[config.mk]
export PLATFORM = asap7
export DESIGN_NAME = updown_counter_param
export DESIGN_NICKNAME = d
export VERILOG_FILES = /design/src/rtl/updown_counter_param.sv
export SDC_FILE = /design/constraint.sdc
export NUM_CORES = 1
export LEC_CHECK = 0
export BUFFER_PORTS_ARGS = -buffer_cell BUFx2_ASAP7_75t_R
export CAP_MARGIN = 20
export CORE_MARGIN = 1.2
export CORE_UTILIZATION = 45
export CORNER = TC
export DETAILED_ROUTE_END_ITERATION = 8
export PLACE_DENSITY_LB_ADDON = 0.25
export REMOVE_ABC_BUFFERS = 1
export SLEW_MARGIN = 15
export SYNTH_ARGS = -nofsm -noshare
export SYNTH_HDL_FRONTEND = slang
export SYNTH_SLANG_ARGS = --single-unit
export TNS_END_PERCENT = 10
[constraint.sdc]
# times in ps, capacitances in fF
create_clock -name clk -period 451 [get_ports clk]
set_input_delay 90.2 -clock clk [delete_from_list [all_inputs] [get_ports clk]]
set_output_delay 90.2 -clock clk [all_outputs]
set_load 5 [all_outputs]
[src/rtl/updown_counter_param.sv]
// Parametrised up/down counter with load, enable, modulus and wrap/saturate mode.
// Optional sticky compare-hit output when COUNTER_CMP_EN is defined.
module updown_counter_param #(
    parameter int unsigned      WIDTH   = 8,
    parameter logic [WIDTH-1:0] MAX_VAL = {WIDTH{1'b1}},
    parameter logic [WIDTH-1:0] RST_VAL = '0
) (
    input  logic             clk,
    input  logic             rst,
    input  logic             en,
    input  logic             ld,
    input  logic [WIDTH-1:0] D,
    input  logic             u_d,
    input  logic             sat,
`ifdef COUNTER_CMP_EN
    input  logic [WIDTH-1:0] cmp_val,
    output logic             cmp_hit,
`endif
    output logic [WIDTH-1:0] Q,
    output logic             tc,
    output logic             ovf,
    output logic             udf
);

    logic [WIDTH-1:0] r_q;
    logic             r_ovf;
    logic             r_udf;

    logic [WIDTH-1:0] w_q_nxt;
    logic             w_ovf_nxt;
    logic             w_udf_nxt;
    logic             w_at_max;
    logic             w_at_zero;
    logic [WIDTH-1:0] w_ld_val;

    assign w_at_max  = (r_q == MAX_VAL);
    assign w_at_zero = (r_q == '0);
    assign w_ld_val  = (D > MAX_VAL) ? MAX_VAL : D;

    // Flags default low so they only pulse for the step that hit a bound.
    always_comb begin
        w_q_nxt   = r_q;
        w_ovf_nxt = 1'b0;
        w_udf_nxt = 1'b0;
        if (ld) begin
            w_q_nxt = w_ld_val;
        end else if (en) begin
            if (u_d) begin
                if (w_at_max) begin
                    w_ovf_nxt = 1'b1;
                    w_q_nxt   = sat ? MAX_VAL : '0;
                end else begin
                    w_q_nxt = r_q + WIDTH'(1);
                end
            end else begin
                if (w_at_zero) begin
                    w_udf_nxt = 1'b1;
                    w_q_nxt   = sat ? '0 : MAX_VAL;
                end else begin
                    w_q_nxt = r_q - WIDTH'(1);
                end
            end
        end
    end

    always_ff @(posedge clk or posedge rst) begin
        if (rst) begin
            r_q   <= RST_VAL;
            r_ovf <= 1'b0;
            r_udf <= 1'b0;
        end else begin
            r_q   <= w_q_nxt;
            r_ovf <= w_ovf_nxt;
            r_udf <= w_udf_nxt;
        end
    end

`ifdef COUNTER_CMP_EN
    logic r_cmp_hit;

    // Sticky until a load or reset; load beats a same-edge match.
    always_ff @(posedge clk or posedge rst) begin
        if (rst) begin
            r_cmp_hit <= 1'b0;
        end else if (ld) begin
            r_cmp_hit <= 1'b0;
        end else if (r_q == cmp_val) begin
            r_cmp_hit <= 1'b1;
        end
    end

    assign cmp_hit = r_cmp_hit;
`endif

    assign Q   = r_q;
    assign ovf = r_ovf;
    assign udf = r_udf;
    assign tc  = u_d ? w_at_max : w_at_zero;

endmodule

# After elaboration in Yosys (flattened, before gate mapping)

Index checks and enable logic that the tools add are counted.

Input bits: 14
Word-level logic and storage cells: 24
Output and inout bits: 11
Register bits after elaboration: 10

Eq/ne operators: 1
Muxes and demuxes: 16
Reduce and logical (&&, ||, !) cells: 2
$add $sub $neg: 2

Operators with widths:

| kind                                                               | count |
|---|---|
| 8-bit two-way mux                                                  | 7 |
| 1-bit two-way mux                                                  | 9 |
| 8-bit by 1-bit adder with 8-bit output, second input constant      | 1 |
| 8-bit == test, second input constant                               | 1 |
| 8-bit zero test                                                    | 1 |
| 8-bit by 1-bit subtractor with 8-bit output, second input constant | 1 |
| 2-bit nonzero test                                                 | 1 |

# Longest topological paths before layout

Gate-level depths: netlist of the first run.

Depth in word-level cells: 5
Mapped depth: 6
Depth with buffers taken out: 5

# Worst setup path after synthesis of the first run

OpenSTA, ideal clock, no wires.

Kind: reg2out
From: register r_q[0], in the netlist Q[0]
To: output port tc
Arrival time: 222.2 ps
Path buffers: 1
Slack: 138.6 ps
Stages on the path, launching flop included: 6
Required time: 360.8 ps
Cell sequence: DFFASRHQNx1 > BUFx6f > AND4x2 > AND5x2 > AND2x2 > AO21x1

Word-level cells in the longest chain between the ends: 2
Elaborated cells on any way between the ends: 3
Those cells by class: eq/ne (1); mux (1); reduce/logical (1)

Ends and longest elaborated chain:

| element                                          | RTL line | RTL |
|---|---|---|
| start: declaration                               | 25       | `logic [WIDTH-1:0] r_q;` |
| start signal: assignment                         | 72       | `r_q <= w_q_nxt;` |
| 8-bit == test or 8-bit zero test (tied branches) | 36, 37   |  |
| 1-bit two-way mux (*)                            | 98       | `assign tc = u_d ? w_at_max : w_at_zero;` |
| end: declaration                                 | 20       | `output logic tc,` |

Mark *: on every way between the ends. The rest lies on a longest branch, timed or not.

# Worst setup path in the final report of the first run

Ends and elaborated chain as after synthesis.

==> results.cfg, run 1 <==
[synth]
syn_avg_cell_area_sq_um = 0.1257
syn-instance-count = 109
synth_area_sq_um = 13.71
yosys_warnings = 1
synthTopCellsByArea = DFFASRHQNx1, XNOR2x2, AO21x1, NOR2x1, INVx1
seq_area_frac_synth = 0.2766
synth-seq-cells = 10
synth_top_area_frac = 0.2766
ys_types = 30
synth.largest_area_cell = DFFASRHQNx1

[critical_path]
crit_chain = AND4x2 > AND5x2 > AND2x2 > AO21x1 > BUFx2
start_kind = flop
cp.required_ps = 361
cpPeakStageDelay_ps = 89
crit_path_end_kind = output pin
crit_path_top_delay_cell = DFFASRHQNx1
regToRegEndpoint = Q[4]
crit_type = flop to output pin
critPathArrivalTime_ps = 297
regToRegStartpoint = Q[0]
path_max_fanout = 10
r2r_setup_slack_ps = 132
reg2regPathDepth = 5

[timing]
rsz0062_at_grt = no
timing.fmax_ghz = 2.584
period_needed_ps = 387.0
setup_violations = 0
tightest_slew_ps = 95.41
post-route-period-util = 0.8581
skew_ps = 2.543
final-hold-violation-count = 0
setup_tns_ps = 0
final_max_slew_viol_count = 0
slew_headroom = 0.7018

[placement]
port_buffers = 24
dp_hpwl_um = 222.4
finalWeightedCongestion = 0.4757

[route]
m4WireLength_um = 26
dr.pass1.iters = 2
wl_m2_um = 98
drtIter0Drc = 22
final_antenna_net_count = 0
drc = 0
viasPerCell = 6.155
routed-wl-m3_um = 121
wl_per_cell_um = 1.511
wl_um = 263
vias = 1071

[grt]
track_usage = 0.05577
overflow = 0
grt_pass1_vias = 995
grt_max_degree = 18
grt_pass1_wl_um = 441

[run]
drv_cap = 0

[cts]
clk_pin_slew_worst_paths_ps = 19
clk_latency_ps = 39
cts_resized = 0
numCtsBuffers = 3
postCtsSetupRepairBufs = 0
cts_tree = done
clk_path_buf_depth = 2
htreeDepth = 1
ctsHoldBuffers = 0
root_buffer = BUFx2
cts.sinks = 10

[floorplanning]
initial_core_util = 0.4898
dieArea_sq_um = 62.69
die_h_um = 7.918
fp-row-count = 19
io_pins = 25
core-area_sq_um = 27.98
die_w_um = 7.918

[worst_hold_path]
hold_path.class = primary input to async pin

[status]
outcome = complete, no violations

[finish]
drive_gt1_frac = 0.4412
final_util = 0.5842
fin_nets = 151
syn_to_final_growth_pct = 19.26
antenna_cells = 0

[power]
p_per_area_nw_per_um2 = 5377
power.leakage_uw = 0.01058
ir_worst_vdd_v = 0.002413
==> layout by cell type (no fill, tap or decap), types with 2 or more instances in the layout <==
cell type / count
AND2x2: 5
AND3x1: 5
AO21x1: 9
AO221x2: 2
AO222x2: 3
AO22x1: 3
AOI211x1: 2
BUFx2: 27
DFFASRHQNx1: 10
INVx1: 16
NOR2x1: 9
OA211x2: 2
OA21x2: 6
OAI21x1: 2
OR2x2: 2
OR3x1: 5
OR4x1: 3
TIEHIx1: 10
XNOR2x2: 6
==> critical path: cells and delay by family (launching register included) <==
kind            cells  cell delay [ps]
flops               1               89
buf+inv             1               27
simple gates        3              125
compound gates      1               15
==> cells by family after synthesis <==
family,after synthesis,share of synthesized area
buffers and inverters,26,0.1245
AOI/OAI and AO/OA,30,0.2628
and+or+nand+nor,35,0.2511
xor gates and xnor gates,7,0.08191
DFF,10,0.2766
other,1,0.003191
==> flip-flops by register name (all words and copies together), names as in the netlist <==
signal  flops
ovf         1
udf         1
Q           8
==> layer usage <==
layer	vias to the layer above	GRT usage	part of all wire
M7	-	0	0
M2	562	0.1259	0.37
M3	68	0.1031	0.46
M6	0	0	0
M1	423	-	-
M4	18	0.01571	0.099
M5	0	0.02941	0.061
==> power by group <==
group	leakage, uW	total (uW)	internal (uW)	switching (uW)
Clock	0.000443	22.8	14.2	8.64
Combinational	0.00845	35.9	18.2	17.6
Sequential	0.00168	29.2	22.7	6.45
==> worst max-delay path by stage <==
stage | from | end | slack [ps] | cells past startpoint
after global routing | Q[0] | tc | 53 | 5
after floorplan | Q[0] | tc | 127 | 4
after CTS | Q[0] | tc | 64 | 5
after global placement | Q[0] | tc | 113 | 5
final | Q[0] | tc | 64 | 5
after detailed placement | Q[0] | tc | 110 | 5
==> synthesized netlist by cell type (all sizes together) <==
master,instances
AND2,5
AND3,5
AND4,1
AND5,2
AO21,9
AO22,3
AO221,2
AO222,3
AOI211,2
BUF,10
DFFASRHQN,10
INV,16
NAND2,1
NOR2,9
OA21,6
OA211,2
OA22,1
OAI21,2
OR2,2
OR3,5
OR4,4
OR5,1
TIEHI,1
XNOR2,6
XOR2,1
==> per-stage QoR <==
step	instance area, sq um	setup WS, ps	instances	power [uW]	hold WS, ps
after floorplan	13.09	127.0	108	56.76	89.79
after global placement	15.95	112.7	170	65.35	103.1
after detailed placement	15.95	110.4	170	65.49	103.9
after CTS	16.34	64.44	174	88.43	64.93
after global routing	16.34	52.91	174	91.95	65.66
final	16.34	63.98	174	87.88	65.34
==> cell type report <==
cell class              count  area [sq um]
clock buffers               4        0.3937
multi-input cells          72         8.165
flip-flops and latches     10         3.791
inverters                  16        0.6998
tie cells                  10        0.4374
repair buffers             24         1.750
well taps                  38         1.108
fillers                   159         11.63
Power figures use the tool's default switching activity.
==> run 2: changes to the inputs <==
clock period = 390 ps   (was 451 ps; I/O delays follow)
==> run 2 against run 1 <==
  * Core utilization up 0.31 points
  * Clock power grew 21%
  * Non-clock buffer count is 1 higher
  * Die area stayed put
  * Combinational power is 19% higher
  * Setup slack worse by 49 ps
  * Via count rose by 4.9%
==> results.cfg, run 2 (synthesized netlist as in run 1, its figures left out) <==
[cts]
htreeDepth = 1
cts_tree = done
numCtsBuffers = 3
clk_pin_slew_worst_paths_ps = 21
cts.sinks = 10
clk_latency_ps = 40
cts_resized = 0
clk_path_buf_depth = 2
root_buffer = BUFx2
ctsHoldBuffers = 0
postCtsSetupRepairBufs = 0

[timing]
final_max_slew_viol_count = 0
timing.fmax_ghz = 2.668
rsz0062_at_grt = no
slew_headroom = 0.7056
setup_violations = 0
worst_slack_ps = 15.25
skew_ps = 2.458
period_needed_ps = 374.7
post-route-period-util = 0.9609
tightest_slew_ps = 94.20
final-hold-violation-count = 0
setup_tns_ps = 0
hold_slack_ps = 52.35

[finish]
mostFrequentLayoutCell = BUFx2
syn_to_final_growth_pct = 19.90
final_cell_mix = BUFx2, INVx1, DFFASRHQNx1, TIEHIx1
antenna_cells = 0
drive_gt1_frac = 0.4453
fin_nets = 152
largest_register_ffs = 8

[critical_path]
reg2regPathDepth = 5
path_max_fanout = 8
critPathArrivalTime_ps = 297
crit_type = flop to output pin
regToRegEndpoint = Q[4]
crit_path_top_delay_cell = DFFASRHQNx1
crit_path_end_kind = output pin
cp.required_ps = 312
regToRegStartpoint = Q[2]
r2r_setup_slack_ps = 73
crit_chain = AND4x2 > AND5x2 > AND2x2 > AO21x1 > BUFx2
cpPeakStageDelay_ps = 85
start_kind = flop

[grt]
grt-busiest-layer = M2
overflow = 0
m4_usage = 0.01503
track_usage = 0.05647
grt.m3_usage = 0.1109
grt_max_degree = 18
m2_usage = 0.1222
grt_pass1_wl_um = 440
grt_pass1_vias = 1006

[run]
drv_cap = 0

[route]
m4WireLength_um = 24
wl_m2_um = 105
dr.pass1.iters = 2
final_antenna_net_count = 0
vias = 1123
viasPerCell = 6.417
drc = 0
routed-wl-m3_um = 130
wl_per_cell_um = 1.589
wl_um = 278
drtIter0Drc = 26

[status]
outcome = complete, no violations

[floorplanning]
die_w_um = 7.918
fp-row-count = 19
die_h_um = 7.918
core-area_sq_um = 27.98
dieArea_sq_um = 62.69
io_pins = 25
initial_core_util = 0.4898

[worst_hold_path]
hold_path.class = primary input to async pin

[power]
p_per_area_nw_per_um2 = 6301
power_uw = 103.5
power.leakage_uw = 0.01068
ir_worst_vdd_v = 0.003376

[placement]
place_ws_ps = 65.83
dp_hpwl_um = 222.5
finalWeightedCongestion = 0.4955
port_buffers = 24
## run 2: final cells by class
class                      instances  area (sq um)
clock buffer                       4        0.3937
fill                             171         11.55
inverter                          16        0.6998
multi-input combinational         72         8.165
sequential                        10         3.791
tap                               38         1.108
tie                               10        0.4374
timing repair buffer              25         1.837
## run 2: routing by layer
layer,up-vias,share of wire
M6,0,0
M5,0,0.065
M3,67,0.47
M4,18,0.086
M2,613,0.38
M1,425,-
M7,-,0
## run 2: how the worst max path moves through the flow
stage | startpoint | end | slack [ps]
after CTS | Q[2] | tc | 17
after floorplan | Q[0] | tc | 78
after detailed placement | Q[2] | tc | 66
final | Q[2] | tc | 15
after global routing | Q[2] | tc | 6
after global placement | Q[2] | tc | 69
## run 2: report_power, final
part           internal (uW)  switching (uW)
combinational           21.5            21.4
clock                   16.4            11.3
sequential              26.2            6.76
## run 2: through the flow
stage,std cells,area [sq um],utilization
CTS,175,16.43,0.5873
global route,175,16.43,0.5873
global placement,171,16.04,0.5732
finish,175,16.43,0.5873
floorplan,108,13.09,-
detailed placement,171,16.04,0.5732
## run 2: critical path, delay by kind of cell (launching register included)
| family | cells | cell delay, ps |
|---|---|---|
| DFF | 1 | 85 |
| buffers and inverters | 1 | 27 |
| and+or+nand+nor | 3 | 128 |
| AOI/OAI and AO/OA | 1 | 15 |
==> run 3: changes to the inputs <==
ABC_AREA = 1   (was not set)
CORE_ASPECT_RATIO = 0.9   (was not set)
==> run 3 against run 2 <==
  * Sequential power hardly changed
  * Global-route usage is 0.19 points higher
  * Flip-flop and latch count stayed put
  * Synthesized area is 13% higher
  * Setup slack better by 2.0 ps
  * First-iteration DRC count is 88% lower
  * Power is 0.94% lower
  * Largest cell class unchanged
  * Largest power group unchanged
==> results.cfg, run 3 <==
[status]
outcome = complete, no violations

[power]
p_per_area_nw_per_um2 = 5556
power.leakage_uw = 0.01165
ir_worst_vdd_v = 0.001168

[synth]
syn_avg_cell_area_sq_um = 0.1227
synth_most_common_cell = NOR2x1
seq_area_frac_synth = 0.2453
yosys_warnings = 1
synth_area_sq_um = 15.46
synthTopCellsByArea = DFFASRHQNx1, OAI21x1, NOR2x1, AOI22x1, NAND2x1
synthFlopType = DFFASRHQNx1
synth-seq-cells = 10
syn-instance-count = 126
ys_types = 22
synth.largest_area_cell = DFFASRHQNx1
synth_top_area_frac = 0.2453
synthTopCellsByCount = NOR2x1, OAI21x1, INVx1
ys_async_sr_fraction = 1.000

[route]
vias = 1114
drtIter0Drc = 3
drc = 0
dr.pass1.iters = 3
wl_per_cell_um = 1.523
wl_um = 300
wl_m2_um = 120
final_antenna_net_count = 0
viasPerCell = 5.655
routed-wl-m3_um = 145
m4WireLength_um = 19

[timing]
setup_violations = 0
tightest_slew_ps = 128.1
final_max_slew_viol_count = 0
slew_headroom = 0.5996
timing.fmax_ghz = 2.683
post-route-period-util = 0.9558
rsz0062_at_grt = no
final-hold-violation-count = 0
period_needed_ps = 372.8
setup_tns_ps = 0
skew_ps = 2.306

[critical_path]
cp-startpoint = Q[0]
critPathArrivalTime_ps = 295
path_max_fanout = 6
r2r_setup_slack_ps = 112
start_kind = flop
crit_type = flop to output pin
crit_path_end_kind = output pin
regToRegStartpoint = Q[4]
reg2regPathDepth = 7
cp.required_ps = 312

[finish]
final_cell_mix = BUFx2, NOR2x1, OAI21x1, INVx1, NAND2x1
fin_area_sq_um = 18.46
drive_gt1_frac = 0.3121
mostFrequentLayoutCell = BUFx2
largest_register_ffs = 8
final_util = 0.5602
antenna_cells = 0
fin_nets = 173
syn_to_final_growth_pct = 19.43

[floorplanning]
fp-row-count = 20
io_pins = 25
initial_core_util = 0.4690
die_w_um = 8.577
dieArea_sq_um = 68.26
core-area_sq_um = 32.95
die_h_um = 7.959

[grt]
overflow = 0
grt_pass1_vias = 1131
grt_pass1_wl_um = 502
track_usage = 0.05841
grt_max_degree = 11

[cts]
cts_tree = done
cts_resized = 0
clk_latency_ps = 39
htreeDepth = 1
numCtsBuffers = 3
ctsHoldBuffers = 0
clk_pin_slew_worst_paths_ps = 19
postCtsSetupRepairBufs = 0
cts.sinks = 10
root_buffer = BUFx2
clk_path_buf_depth = 2

[worst_hold_path]
hold_path.class = primary input to async pin

[placement]
dp_hpwl_um = 242.1
port_buffers = 24
placed_area_sq_um = 18.24
finalWeightedCongestion = 0.4750

[run]
drv_cap = 0
run 3: changes by cell type in the layout (fill, tap and decap cells not counted), sizes merged, moves of 5 or more:
cell / previous run / this run
XNOR2: 6 / 0
AOI22: 0 / 8
AO21: 9 / 4
OAI21: 2 / 19
NAND2: 1 / 15
OR3: 5 / 0
NOR2: 9 / 26
run 3: final timing paths:
check / to
worst max-delay path: tc
worst min-delay path: Q[1]
worst max register to register: Q[1]
worst min register to register: Q[0]
max in group asynchronous: Q[7]
min in group clk: Q[2]
run 3: metrics by stage:
stage               hold slack (ps)  power (uW)  setup WS [ps]  cells
CTS                           55.93       103.4          16.20    197
detailed placement            93.24       85.25          64.22    194
global placement              93.57       84.78          66.24    194
finish                        55.82       102.6          17.24    197
floorplan                     77.59       74.52          83.83    130
global route                  55.32       107.4          4.218    197
run 3: area by class of cell:
cell class                 count  area [sq um]
clock buffer                   3        0.2187
timing repair buffer          24         1.750
tie                           10        0.4374
multi-input combinational     91         10.22
tap                           40         1.166
fill                         188         14.49
inverter                      19        0.8748
sequential                    10         3.791
run 3: metal layers:
metal,part of all wire,global-route usage
M5,0.047,0.02523
M7,0,0
M6,0,0
M3,0.48,0.1217
M2,0.40,0.1198
M4,0.063,0.01752
run 3: logic make-up (layout without fill, tap and decap cells):
| kind of cell | Yosys count | in the layout | synth area share |
|---|---|---|---|
| compound gates | 37 | 37 | 0.2849 |
| xor+xnor | 4 | 4 | 0.04151 |
| buf+inv | 24 | 46 | 0.09057 |
| flops | 10 | 10 | 0.2453 |
| other cells | 1 | 10 | 0.002830 |
| simple gates | 50 | 50 | 0.3349 |
run 3: worst max-delay path, cell delays in order (launching register included):
cell and delay, ps:
DFFASRHQNx1 87, NAND2x2 43, NOR2x2 25, NAND3x1 28
NOR2x1 20, AO21x1 24, BUFx2 27
run 3: power breakdown:
part	total (uW)	switching, uW	internal (uW)
Sequential	33.1	7.01	26.1
Combinational	51.4	32.6	18.7
Clock	18.1	10.2	7.93
Total	103	49.8	52.7
